**config.mk**
```make
export PLATFORM = ihp-sg13g2
export DESIGN_NAME = mem_demux
export DESIGN_NICKNAME = d
export VERILOG_FILES = /design/src/rtl/mem_demux.sv
export SDC_FILE = /design/constraint.sdc
export NUM_CORES = 1
export LEC_CHECK = 0
export BUFFER_PORTS_ARGS = -buffer_cell sg13g2_buf_2
export CAP_MARGIN = 20
export CORE_ASPECT_RATIO = 1.75
export CORE_MARGIN = 20
export CORE_UTILIZATION = 51
export CTS_CLUSTER_DIAMETER = 50
export DETAILED_ROUTE_END_ITERATION = 16
export PLACE_DENSITY = 0.88
export SYNTH_ARGS = -nofsm -noshare
export SYNTH_HDL_FRONTEND = slang
export SYNTH_SLANG_ARGS = --single-unit
```
**constraint.sdc**
```tcl
create_clock -name clk_i -period 1.5 [get_ports clk_i]
set_input_delay 0.225 -clock clk_i [delete_from_list [all_inputs] [get_ports clk_i]]
set_output_delay 0.225 -clock clk_i [all_outputs]
set_load 0.05 [all_outputs]
```
**src/rtl/mem_demux.sv**
```systemverilog
// Routes one CPU load/store at a time to data memory (target 0) or MMIO (target 1) and
// returns load data or a timeout error. All outputs except req_ready_o are registered.
module mem_demux #(
  parameter int unsigned               DataWidth = 32,
  parameter int unsigned               AddrWidth = 32,
  parameter logic [AddrWidth-1:0]      IoBase    = 32'hFFFF_0000,
  parameter int unsigned               Timeout   = 16
) (
  input  logic                 clk_i,
  input  logic                 rst_i,
  input  logic                 req_valid_i,
  output logic                 req_ready_o,
  input  logic                 req_we_i,
  input  logic [AddrWidth-1:0] req_addr_i,
  input  logic [DataWidth-1:0] req_wdata_i,
  output logic                 rsp_valid_o,
  output logic [DataWidth-1:0] rsp_rdata_o,
  output logic                 rsp_err_o,
  output logic                 t0_valid_o,
  input  logic                 t0_ready_i,
  output logic                 t0_we_o,
  output logic [AddrWidth-1:0] t0_addr_o,
  output logic [DataWidth-1:0] t0_wdata_o,
  input  logic                 t0_rvalid_i,
  input  logic [DataWidth-1:0] t0_rdata_i,
  output logic                 t1_valid_o,
  input  logic                 t1_ready_i,
  output logic                 t1_we_o,
  output logic [AddrWidth-1:0] t1_addr_o,
  output logic [DataWidth-1:0] t1_wdata_o,
  input  logic                 t1_rvalid_i,
  input  logic [DataWidth-1:0] t1_rdata_i
);

  localparam int unsigned CntW = $clog2(Timeout);

  typedef enum logic [1:0] {StIdle, StIssue, StWait} state_e;

  state_e               state_q, state_d;
  logic                 we_q, we_d;
  logic [AddrWidth-1:0] addr_q, addr_d;
  logic [DataWidth-1:0] wdata_q, wdata_d;
  logic                 sel_q, sel_d;
  logic [CntW-1:0]      cnt_q, cnt_d;
  logic [1:0]           tvalid_q, tvalid_d;
  logic [1:0]           twe_q, twe_d;
  logic                 rsp_valid_q, rsp_valid_d;
  logic [DataWidth-1:0] rsp_rdata_q, rsp_rdata_d;
  logic                 rsp_err_q, rsp_err_d;

  // Only the selected target's handshake and read-data signals are observed.
  logic                 sel_ready;
  logic                 sel_rvalid;
  logic [DataWidth-1:0] sel_rdata;

  assign sel_ready  = sel_q ? t1_ready_i  : t0_ready_i;
  assign sel_rvalid = sel_q ? t1_rvalid_i : t0_rvalid_i;
  assign sel_rdata  = sel_q ? t1_rdata_i  : t0_rdata_i;

  always_comb begin
    state_d     = state_q;
    we_d        = we_q;
    addr_d      = addr_q;
    wdata_d     = wdata_q;
    sel_d       = sel_q;
    cnt_d       = cnt_q;
    tvalid_d    = tvalid_q;
    twe_d       = twe_q;
    rsp_valid_d = 1'b0;
    rsp_rdata_d = rsp_rdata_q;
    rsp_err_d   = rsp_err_q;

    case (state_q)
      StIdle: begin
        if (req_valid_i) begin
          we_d     = req_we_i;
          addr_d   = req_addr_i;
          wdata_d  = req_wdata_i;
          sel_d    = (req_addr_i >= IoBase);
          tvalid_d = sel_d ? 2'b10 : 2'b01;
          twe_d    = req_we_i ? tvalid_d : 2'b00;
          state_d  = StIssue;
        end
      end
      StIssue: begin
        if (sel_ready) begin
          tvalid_d = 2'b00;
          twe_d    = 2'b00;
          if (we_q) begin
            state_d = StIdle;
          end else begin
            cnt_d   = '0;
            state_d = StWait;
          end
        end
      end
      StWait: begin
        // Read data in the last permitted cycle takes priority over the timeout.
        if (sel_rvalid) begin
          rsp_valid_d = 1'b1;
          rsp_rdata_d = sel_rdata;
          rsp_err_d   = 1'b0;
          state_d     = StIdle;
        end else if (cnt_q == CntW'(Timeout - 1)) begin
          rsp_valid_d = 1'b1;
          rsp_rdata_d = '0;
          rsp_err_d   = 1'b1;
          state_d     = StIdle;
        end else begin
          cnt_d = cnt_q + CntW'(1);
        end
      end
      default: state_d = StIdle;
    endcase
  end

  always_ff @(posedge clk_i) begin
    if (rst_i) begin
      state_q     <= StIdle;
      we_q        <= 1'b0;
      addr_q      <= '0;
      wdata_q     <= '0;
      sel_q       <= 1'b0;
      cnt_q       <= '0;
      tvalid_q    <= 2'b00;
      twe_q       <= 2'b00;
      rsp_valid_q <= 1'b0;
      rsp_rdata_q <= '0;
      rsp_err_q   <= 1'b0;
    end else begin
      state_q     <= state_d;
      we_q        <= we_d;
      addr_q      <= addr_d;
      wdata_q     <= wdata_d;
      sel_q       <= sel_d;
      cnt_q       <= cnt_d;
      tvalid_q    <= tvalid_d;
      twe_q       <= twe_d;
      rsp_valid_q <= rsp_valid_d;
      rsp_rdata_q <= rsp_rdata_d;
      rsp_err_q   <= rsp_err_d;
    end
  end

  assign req_ready_o = (state_q == StIdle);
  assign rsp_valid_o = rsp_valid_q;
  assign rsp_rdata_o = rsp_rdata_q;
  assign rsp_err_o   = rsp_err_q;

  assign t0_valid_o  = tvalid_q[0];
  assign t0_we_o     = twe_q[0];
  assign t0_addr_o   = addr_q;
  assign t0_wdata_o  = wdata_q;
  assign t1_valid_o  = tvalid_q[1];
  assign t1_we_o     = twe_q[1];
  assign t1_addr_o   = addr_q;
  assign t1_wdata_o  = wdata_q;

endmodule

```
==> Implementation_results.wiki, run 1 <==
{| class="wikitable"
! Metric !! Value
|-
| Final RePlAce weighted congestion || around 0.64
|-
| Wire length the detailed router placed on Metal2 || 13,000 µm
|-
| Crit start category || register
|-
| CTS hold repair buffers || 0
|-
| Clock insertion delay at the later pin of the skew report || 300 ps
|-
| Worst min path class || input port to register
|-
| Via count of the first global-routing pass || about 5,000
|-
| CTS tree || done
|-
| Max Slew Vio Count || 0
|-
| Setup repair after global routing missed its margin || no
|-
| Biggest fanout along the worst timing path || 8
|-
| Metal3 WL || around 12,000 µm
|-
| Congestion Overflow GR || 0
|-
| Failing checks || max-fanout violations
|-
| Warnings from Yosys || 1
|-
| Sequential area share after synthesis || 55.0%
|-
| Number of instances in the synthesized netlist || about 570
|-
| Vertical die dimension || between 200 and 250 µm
|-
| Number of hold violations in the final report || 0
|-
| Required time at the endpoint of the critical path || about 1700 ps
|-
| # DRC || 0
|-
| Power Density || 570 nW/µm²
|-
| Clk slew on worst S/H paths || ~30 ps
|-
| Overall power consumption || 7670 µW
|-
| Vias || 5,055
|-
| Area of the die || roughly 32,000 µm²
|-
| Achievable Freq || 818 MHz
|-
| Aggregate routed wire length || 26,300 µm
|-
| Max-fanout violation count || 1
|-
| Register bit count reported by yosys || 110
|-
| Worst setup path class || register to register
|-
| Run status || finished with violations
|-
| TritonCTS sink count || 110
|-
| Max-Slew Margin vs Limit || around nine tenths
|-
| Number of antenna violations at the first check in global routing || 0
|-
| Horizontal die dimension || 145 µm
|-
| Maximum buffer depth of the clock tree || 2
|-
| I/O pins || around 300
|-
| Post-route ant nets || 0
|-
| Root Driver || buf_8
|-
| Total setup buffers inserted after CTS || 0
|-
| Initial standard-cell utilization of the core || 52.9%
|-
| Via-per-instance ratio || approximately 5.3
|-
| Std-Cell Core Area || 18,500 µm²
|-
| Synth unique cells || 29
|-
| Number of rows in the core area || 47
|-
| TritonCTS buffer count || 17
|-
| Syn Area/Cell || 17.1 µm²
|-
| Share of post-route cells with drive strength above 1 || about 35%
|-
| Post-layout nets || around 1,100
|-
| Area added between synthesis and finish || 37.4%
|-
| Part of the cycle the worst path needs || approximately four fifths
|-
| Post-place instance area || between 10,000 and 15,000 µm²
|-
| Highest layer used for signal routing || Metal4
|-
| Routed length on Metal4 || ~910 µm
|-
| Largest net degree at the start of global routing || 17
|-
| Gr usage total || 11.0%
|-
| Final routed wire length divided by cell count || 27.6 µm
|-
| Final design instance area without fill || 13,500 µm²
|-
| Worst setup EP type || register
|-
| Maximum level of the CTS H-tree || 4
|-
| Iteration-0 DRC Markers || around 260
|-
| DP Wirelength || approximately 22,000 µm
|-
| Pleak || 0.418 µW
|-
| Clock skew after layout || roughly 5.4 ps
|-
| Arrival time at the worst endpoint || around 1400 ps
|-
| R2r setup slk || around 280 ps
|-
| Largest voltage drop on the vdd net || 9.31 mV
|-
| Worst-Margin Slew || around 270 ps
|-
| Final sum of negative setup slack || 0 ps
|-
| Quantity of I/O buffers inserted on ports || roughly 300
|-
| Total of max-cap violations || 0
|-
| Cts repair resizes || 0
|-
| Post-layout min period || 1220 ps
|-
| Number of tap instances || 0
|-
| First-pass GRT wire length || ~40,000 µm
|-
| Final setup violation count || 0
|-
| Netlist area before placement || between 9000 and 10,000 µm²
|-
| Number of iterations in the first detailed-routing pass || 4
|-
| Number of antenna diodes || 0
|}
## flip-flops by register name, summed over array words and instances, names as in the netlist
register     count
tvalid_q         2
rsp_err_o        1
rsp_rdata_o     32
state_q          2
t0_addr_o       32
we_q             1
rsp_valid_o      1
sel_q            1
twe_q            2
t0_wdata_o      32
cnt_q            4
## per-layer routing
layer,vias up,global-route usage (%)
Metal1,2593,-
Metal5,-,0
Metal4,0,0.0706
Metal2,2309,27.5
Metal3,153,17.6
## synthesized netlist by cell type, drive strengths merged
cell	n	area share, %
nand2b	5	0.46
nand2	135	10
nand4	5	0.56
buf	104	11
nor2b	1	0.13
mux2	35	6.5
o21ai	8	0.74
nor3	3	0.28
and4	1	0.15
a22oi	32	3.5
inv	8	0.44
nor2	39	2.9
nand3	3	0.28
or2	3	0.28
a21o	2	0.26
nor4	3	0.44
dfrbpq	110	55
a21oi	69	6.4
and2	2	0.19
tiehi	1	0.074
nand3b	1	0.13
a221oi	1	0.15
## metrics by stage
step	setup slack, ps	util, %	std cells	hold WS (ps)
floorplan	468	-	680	265
global placement	312	68.6	935	278
detailed placement	284	68.6	935	284
CTS	264	72.7	954	77.5
global route	157	72.7	954	65.8
finish	278	72.7	954	95.5
## worst max-delay path, stage by stage, from the launching register on
cell and delay (ps):
dfrbpq_1 210, buf_1 260, buf_1 280, mux2_1 220
a22oi_1 80, nor2_1 50
## final timing paths
check / from / to / depth (start not counted)
min: req_addr_i[11] / t0_addr_o[11]$_SDFFE_PP0P_ / 3
max: sel_q$_SDFFE_PP0P_ / rsp_rdata_o[8]$_SDFFE_PP0P_ / 5
min reg2reg: cnt_q[3]$_SDFFE_PP0P_ / cnt_q[3]$_SDFFE_PP0P_ / 2
max reg2reg: sel_q$_SDFFE_PP0P_ / rsp_rdata_o[8]$_SDFFE_PP0P_ / 5
## area by class of cell
class / instances / area [µm²]
fillers: 813 / 5050
clock inverters: 2 / 10.9
inverters: 8 / 43.5
flip-flops and latches: 110 / 5390
tie cells: 110 / 798
clock buffers: 17 / 749
multi-input cells: 348 / 3270
repair buffers: 359 / 3190
## cells in the final DEF, fill, tap and decap left out, types with 3 or more instances in the layout
| cell type | instances |
|---|---|
| buf_1 | 50 |
| nand4_1 | 5 |
| buf_16 | 16 |
| mux2_1 | 34 |
| nand2_1 | 135 |
| a21oi_1 | 69 |
| nor2_1 | 38 |
| tiehi | 110 |
| nand3_1 | 3 |
| inv_1 | 10 |
| a22oi_1 | 32 |
| o21ai_1 | 8 |
| dfrbpq_1 | 110 |
| nand2b_1 | 5 |
| or2_1 | 3 |
| nor3_1 | 3 |
| buf_2 | 307 |
## power breakdown
group / internal [µW] / switching (µW)
Sequential: 4140 / 66.5
Combinational: 327 / 727
Clock: 1600 / 811
Total: 6070 / 1600
## kinds of logic after synthesis
kind of cell	Yosys count	synth area share, %
simple gates	201	15.8
compound gates	112	11.1
buf+inv	112	11.5
flops	110	55.0
mux	35	6.50
other cells	1	0.0741
Note: power is estimated with default switching activity, not from simulation.
==> inputs of run 2 (changes only) <==
--- a/config.mk
+++ b/config.mk
@@ -9,10 +9,10 @@
 export CAP_MARGIN = 20
 export CORE_ASPECT_RATIO = 1.75
 export CORE_MARGIN = 20
-export CORE_UTILIZATION = 51
+export CORE_UTILIZATION = 43
 export CTS_CLUSTER_DIAMETER = 50
 export DETAILED_ROUTE_END_ITERATION = 16
-export PLACE_DENSITY = 0.88
+export PLACE_DENSITY = 0.79
 export SYNTH_ARGS = -nofsm -noshare
 export SYNTH_HDL_FRONTEND = slang
 export SYNTH_SLANG_ARGS = --single-unit
==> constraint.sdc (replaced) <==
create_clock -name clk_i -period 1.05 [get_ports clk_i]
set_input_delay 0.1575 -clock clk_i [delete_from_list [all_inputs] [get_ports clk_i]]
set_output_delay 0.1575 -clock clk_i [all_outputs]
set_load 0.05 [all_outputs]
==> Implementation_results.wiki, run 2 (same netlist as run 1, synthesis figures left out) <==
{| class="wikitable"
! Metric !! Value
|-
| I/O pins || 303 (unchanged)
|-
| Setup repair after global routing missed its margin || yes
|-
| Area added between synthesis and finish || 43.2%
|-
| Run status || finished with violations
|-
| Non-Filler Instances || 982 (+2.9%)
|-
| Biggest fanout along the worst timing path || 8 (unchanged)
|-
| Congestion Overflow GR || 0 (unchanged)
|-
| Number of rows in the core area || 52 (+11%)
|-
| Via-per-instance ratio || 4.99 (-5.8%)
|-
| Final RePlAce weighted congestion || 0.612 (-4.7%)
|-
| Clock insertion delay at the later pin of the skew report || 300 ps (about the same)
|-
| Std-Cell Core Area || 22,400 µm² (+21%)
|-
| Number of iterations in the first detailed-routing pass || 5 (+1)
|-
| Slowest stage cell on the critical path || mux2_2
|-
| Worst setup path class || register to register
|-
| Power Density || 786 nW/µm² (+38%)
|-
| CTS tree || done
|-
| Number of antenna violations at the first check in global routing || 0 (unchanged)
|-
| R2r worst-path depth || 6 (+1)
|-
| Via count of the first global-routing pass || 4,974 (-1.6%)
|-
| Routed length on Metal4 || 549 µm (-40%)
|-
| Max-Slew Margin vs Limit || 89.7% (+0.63 points)
|-
| Worst setup EP type || register
|-
| Quantity of I/O buffers inserted on ports || 302 (unchanged)
|-
| Final routed wire length divided by cell count || 26.1 µm (-5.3%)
|-
| First-pass GRT wire length || 37,200 µm (-4.5%)
|-
| Post-route ant nets || 0 (unchanged)
|-
| DP Wirelength || 21,800 µm (+0.70%)
|-
| Worst-Margin Slew || 259 ps (-15.8 ps)
|-
| Final design instance area without fill || 14,000 µm² (+4.2%)
|-
| Number of hold violations in the final report || 0 (unchanged)
|-
| R2r setup slk || 6 ps (-270 ps)
|-
| Arrival time at the worst endpoint || 1220 ps (-170 ps)
|-
| Area of the die || 36,900 µm² (+14%)
|-
| Post-layout nets || 1,118 (+2.6%)
|-
| Part of the cycle the worst path needs || 99.4% (+18 points)
|-
| Share of post-route cells with drive strength above 1 || 38.0% (+3.4 points)
|-
| Number of antenna diodes || 0 (unchanged)
|-
| Failing checks || max-fanout violations
|-
| Required time at the endpoint of the critical path || 1230 ps (-440 ps)
|-
| Leading cell type in the layout, fill and taps excluded || buf_2
|-
| Max Slew Vio Count || 0 (unchanged)
|-
| Maximum level of the CTS H-tree || 4 (unchanged)
|-
| Number of tap instances || 0 (unchanged)
|-
| Highest-count cells in the layout ignoring fill and taps || 318 x buf_2, 135 x nand2_1, 110 x tiehi
|-
| Crit-path cells || mux2_2 -> o21ai_1 -> buf_4 -> buf_8 -> a22oi_1 -> nor2_1
|-
| Clock skew after layout || 5.69 ps (+0.320 ps)
|-
| Max-fanout violation count || 1 (unchanged)
|-
| # DRC || 0 (unchanged)
|-
| Metal3 WL || 11,900 µm (-4.2%)
|-
| TritonCTS buffer count || 17 (unchanged)
|-
| Clk slew on worst S/H paths || 30 ps (about the same)
|-
| Post-place instance area || 13,100 µm² (+2.9%)
|-
| Root Driver || buf_8
|-
| Largest voltage drop on the vdd net || 27.5 mV (+200%)
|-
| Post-layout utilization of the core || 62.7% (-10 points)
|-
| Total of max-cap violations || 0 (unchanged)
|-
| Largest net degree at the start of global routing || 17 (unchanged)
|-
| Crit start category || register
|-
| Worst flop-to-flop path endpoint || rsp_rdata_o[4]$_SDFFE_PP0P_
|-
| TritonCTS sink count || 110 (unchanged)
|-
| Vertical die dimension || 240 µm (+7.3%)
|-
| Largest stage delay on the critical path || 200 ps (-80 ps)
|-
| Overall power consumption || 11,000 µW (+44%)
|-
| Hold_sp || req_addr_i[0]
|-
| Total placed cells including tap cells || 954 (+2.0%)
|-
| Wire length the detailed router placed on Metal2 || 13,200 µm (+1.4%)
|-
| Worst min path class || input port to register
|-
| Aggregate routed wire length || 25,600 µm (-2.6%)
|-
| Initial standard-cell utilization of the core || 43.8% (-9.1 points)
|-
| Achievable Freq || 958 MHz (+17%)
|-
| Gr usage total || 9.16% (-1.8 points)
|-
| Final setup violation count || 0 (unchanged)
|-
| Worst-case hold path end point || t0_addr_o[0]$_SDFFE_PP0P_
|-
| Pleak || 0.607 µW (+45%)
|-
| Vias || 4,901 (-3.0%)
|-
| Iteration-0 DRC Markers || 197 (-24%)
|-
| Depth of the worst hold-timing path || 3 (unchanged)
|-
| R2R Path Start || sel_q$_SDFFE_PP0P_
|-
| Horizontal die dimension || 154 µm (+6.4%)
|-
| Maximum buffer depth of the clock tree || 2 (unchanged)
|-
| Fill count || 1,209 (+49%)
|-
| Post-layout min period || 1040 ps (-178 ps)
|}
-- run 2: changes by cell type in the layout (fill, tap and decap cells not counted), sizes merged --
| cell | before | now |
|---|---|---|
| buf | 376 | 401 |
| dlygate4sd3 | 0 | 3 |
-- run 2: final cells by class --
class | count | area [µm²] | area share [%]
multi-input cells | 348 | 3290 | 23.4
flip-flops and latches | 110 | 5390 | 38.4
clock buffers | 17 | 749 | 5.34
inverters | 8 | 43.5 | 0.311
tie cells | 110 | 798 | 5.69
clock inverters | 2 | 10.9 | 0.0776
repair buffers | 387 | 3740 | 26.7
-- run 2: through the flow --
stage	setup TNS (ps)	hold WS [ps]	worst slack, ps
5_1_grt	-1710	2.61	-92.6
6_report	0	27.7	5.85
3_3_place_gp	-33.7	280	-9.05
2_1_floorplan	0	256	17.9
3_5_place_dp	-1720	294	-132
4_1_cts	-59.8	0.637	-15.4
-- run 2: what timing repair did --
action,CTS,global route
resized for setup,12,10
setup buffers,4,2
hold buffers,3,0
pin swaps,8,23
cloned,0,0
hold endpoints to repair,3,0
setup endpoints to repair,45,57
-- run 2: worst max path at each step --
stage                                              end                from  cells after the start
after floorplan           rsp_rdata_o[10]$_SDFFE_PP0P_  sel_q$_SDFFE_PP0P_                      7
after CTS                 rsp_rdata_o[19]$_SDFFE_PP0P_  sel_q$_SDFFE_PP0P_                      6
after global placement    rsp_rdata_o[10]$_SDFFE_PP0P_  sel_q$_SDFFE_PP0P_                      6
final                      rsp_rdata_o[4]$_SDFFE_PP0P_  sel_q$_SDFFE_PP0P_                      6
after global routing      rsp_rdata_o[19]$_SDFFE_PP0P_  sel_q$_SDFFE_PP0P_                      6
after detailed placement    t0_wdata_o[1]$_SDFFE_PP0P_         req_valid_i                      8
-- run 2: metal layers --
layer,up-vias,part of all wire [%],GRT usage (%)
Metal2,2142,51,22.7
Metal4,6,2.1,0.185
Metal1,2646,-,-
Metal5,-,0.12,0
Metal3,107,46,14.7
-- run 2: critical path: cells and delay by family, from the launching register on --
family	cells	cell delay (ps)
AO/OA/AOI/OAI	2	220
buffers and inverters	2	260
flip-flops	1	180
multiplexers	1	200
AND/OR/NAND/NOR	1	60
-- run 2: report_power, final --
group          internal, µW  switching (µW)
combinational           555            1040
clock                  2290            1140
sequential             5920            90.2
total                  8760            2270
==> inputs of run 3 (changes only) <==
--- a/config.mk
+++ b/config.mk
@@ -8,7 +8,6 @@
 export BUFFER_PORTS_ARGS = -buffer_cell sg13g2_buf_2
 export CAP_MARGIN = 20
 export CORE_ASPECT_RATIO = 1.75
-export CORE_MARGIN = 20
 export CORE_UTILIZATION = 43
 export CTS_CLUSTER_DIAMETER = 50
 export DETAILED_ROUTE_END_ITERATION = 16
==> Implementation_results.wiki, run 3 (same netlist as run 1, synthesis figures left out) <==
{| class="wikitable"
! Metric !! Value
|-
| Wire length the detailed router placed on Metal2 || 13,300 µm (+1.2%)
|-
| Via-per-instance ratio || 4.99 (about the same)
|-
| Required time at the endpoint of the critical path || 1220 ps (about the same)
|-
| Quantity of I/O buffers inserted on ports || 302 (unchanged)
|-
| Largest stage delay on the critical path || 200 ps (about the same)
|-
| Metal3 WL || 11,300 µm (-4.8%)
|-
| Largest net degree at the start of global routing || 17 (unchanged)
|-
| Pre-CTS setup slack || -16.7 ps (+116 ps)
|-
| Initial standard-cell utilization of the core || 43.8% (unchanged)
|-
| Worst setup EP type || register
|-
| First-pass GRT wire length || 36,300 µm (-2.4%)
|-
| Achievable Freq || 978 MHz (+2.1%)
|-
| Std-Cell Core Area || 22,400 µm² (unchanged)
|-
| Post-place instance area || 13,000 µm² (-0.72%)
|-
| Max Slew Vio Count || 0 (unchanged)
|-
| Horizontal die dimension || 149 µm (-3.2%)
|-
| Iteration-0 DRC Markers || 301 (+53%)
|-
| Hold_ws || 27.8 ps (+0.0233 ps)
|-
| Hold_sp || req_wdata_i[17]
|-
| TritonCTS sink count || 110 (unchanged)
|-
| Max-fanout violation count || 1 (unchanged)
|-
| Number of tap instances || 0 (unchanged)
|-
| Number of hold violations in the final report || 0 (unchanged)
|-
| Crit-path cells || mux2_2 -> o21ai_1 -> buf_8 -> buf_4 -> a22oi_1 -> nor2_1
|-
| Maximum buffer depth of the clock tree || 2 (unchanged)
|-
| Post-route ant nets || 0 (unchanged)
|-
| Biggest fanout along the worst timing path || 8 (unchanged)
|-
| Seq. cell area || 5390 µm² (about the same)
|-
| Worst-Margin Slew || 234 ps (-24.7 ps)
|-
| Combined area of the multi-input logic cells || 3280 µm² (-0.22%)
|-
| DP Wirelength || 20,800 µm (-4.8%)
|-
| # DRC || 0 (unchanged)
|-
| Vertical die dimension || 235 µm (-2.1%)
|-
| Clock skew after layout || 2.58 ps (-3.11 ps)
|-
| R2R Path Start || sel_q$_SDFFE_PP0P_
|-
| Number of antenna diodes || 0 (unchanged)
|-
| Gr usage total || 9.38% (+0.22 points)
|-
| CTS tree || done
|-
| Clock insertion delay at the later pin of the skew report || 300 ps (about the same)
|-
| Final design instance area without fill || 13,900 µm² (-1.0%)
|-
| Critical path origin || sel_q$_SDFFE_PP0P_
|-
| Routed length on Metal4 || 353 µm (-36%)
|-
| Congestion Overflow GR || 0 (unchanged)
|-
| Part of the cycle the worst path needs || 97.4% (-2.0 points)
|-
| Vias || 4,874 (-0.55%)
|-
| Largest voltage drop on the vdd net || 15.3 mV (-44%)
|-
| Slowest stage cell on the critical path || dfrbpq_2
|-
| Maximum level of the CTS H-tree || 4 (unchanged)
|-
| Overall power consumption || 11,000 µW (about the same)
|-
| Clk slew on worst S/H paths || 30 ps (about the same)
|-
| Failing checks || max-fanout violations
|-
| Highest-count cells in the layout ignoring fill and taps || 313 x buf_2, 135 x nand2_1, 110 x tiehi
|-
| Total of max-cap violations || 0 (unchanged)
|-
| Root Driver || buf_8
|-
| Area added between synthesis and finish || 41.7%
|-
| Crit start category || register
|-
| Run status || finished with violations
|-
| Setup repair after global routing missed its margin || yes
|-
| TritonCTS buffer count || 17 (unchanged)
|-
| Total placed cells including tap cells || 951 (-0.31%)
|-
| Final routed wire length divided by cell count || 25.6 µm (-1.9%)
|-
| Fill count || 1,199 (-0.83%)
|-
| Final RePlAce weighted congestion || 0.596 (-2.7%)
|-
| Share of post-route cells with drive strength above 1 || 37.3% (-0.69 points)
|-
| Number of rows in the core area || 52 (unchanged)
|-
| Number of iterations in the first detailed-routing pass || 4 (-1)
|-
| Aggregate routed wire length || 25,000 µm (-2.5%)
|-
| Power Density || 794 nW/µm² (+0.99%)
|-
| Area of the die || 35,000 µm² (-5.3%)
|-
| Via count of the first global-routing pass || 5,041 (+1.3%)
|-
| Leading cell type in the layout, fill and taps excluded || buf_2
|-
| Non-Filler Instances || 976 (-0.61%)
|-
| Final setup violation count || 0 (unchanged)
|-
| Arrival time at the worst endpoint || 1200 ps (-20 ps)
|-
| Pleak || 0.619 µW (+2.0%)
|-
| Post-layout min period || 1020 ps (-21.2 ps)
|-
| Worst setup path class || register to register
|-
| Worst min path class || input port to register
|-
| I/O pins || 303 (unchanged)
|-
| Crit path setup slack, layout || 27.1 ps (+21.2 ps)
|-
| Max-Slew Margin vs Limit || 90.7% (+0.99 points)
|-
| Number of antenna violations at the first check in global routing || 0 (unchanged)
|-
| Post-layout nets || 1,112 (-0.54%)
|}
[run 3: changes by cell type in the layout (fill, tap and decap cells not counted), sizes merged]
cell and change:
dlygate4sd3 -2, buf -4
[run 3: cell type report]
cell class | instances | share of cell area [%]
Timing Repair Buffer | 381 | 26.0
Inverter | 8 | 0.314
Multi-Input combinational cell | 348 | 23.6
Clock buffer | 17 | 5.40
Tie cell | 110 | 5.75
Clock inverter | 2 | 0.0784
Sequential cell | 110 | 38.9
[run 3: worst paths after layout]
kind                                                      to  slack [ps]  depth (start not counted)
worst max register to register  rsp_rdata_o[12]$_SDFFE_PP0P_          30                          6
worst min register to register         cnt_q[3]$_SDFFE_PP0P_         290                          2
worst min-delay path             t0_wdata_o[17]$_SDFFE_PP0P_          30                          3
worst max-delay path            rsp_rdata_o[12]$_SDFFE_PP0P_          30                          6
[run 3: stage by stage]
step                utilization [%]  TNS (ps)
floorplan                         -         0
global placement               58.0         0
detailed placement             58.0     -30.8
CTS                            61.6         0
global route                   62.1      -504
finish                         62.1         0
[run 3: timing repair]
| item | in CTS | in global routing |
|---|---|---|
| hold endpoints to repair | 0 | 1 |
| resized for setup | 8 | 14 |
| setup buffers | 2 | 3 |
| endpoints found under the setup margin | 15 | 93 |
| pin swaps | 2 | 7 |
| hold buffers | 0 | 1 |
[run 3: critical path, delay by kind of cell, from the launching register on]
family                 cells  cell delay (ps)
buffers and inverters      2              230
multiplexers               1              190
flip-flops                 1              200
AO/OA/AOI/OAI              2              210
AND/OR/NAND/NOR            1               60
[run 3: layer usage]
metal,vias to the layer above,global-route usage [%],part of all wire [%]
Metal2,2150,23.4,53
Metal1,2632,-,-
Metal4,2,0,1.4
Metal3,90,14.9,45
Metal5,-,0,0.016
[run 3: power by group]
| part | internal (µW) | switching (µW) |
|---|---|---|
| Clock | 2290 | 1170 |
| Combinational | 531 | 1030 |
| Sequential | 5920 | 91.4 |
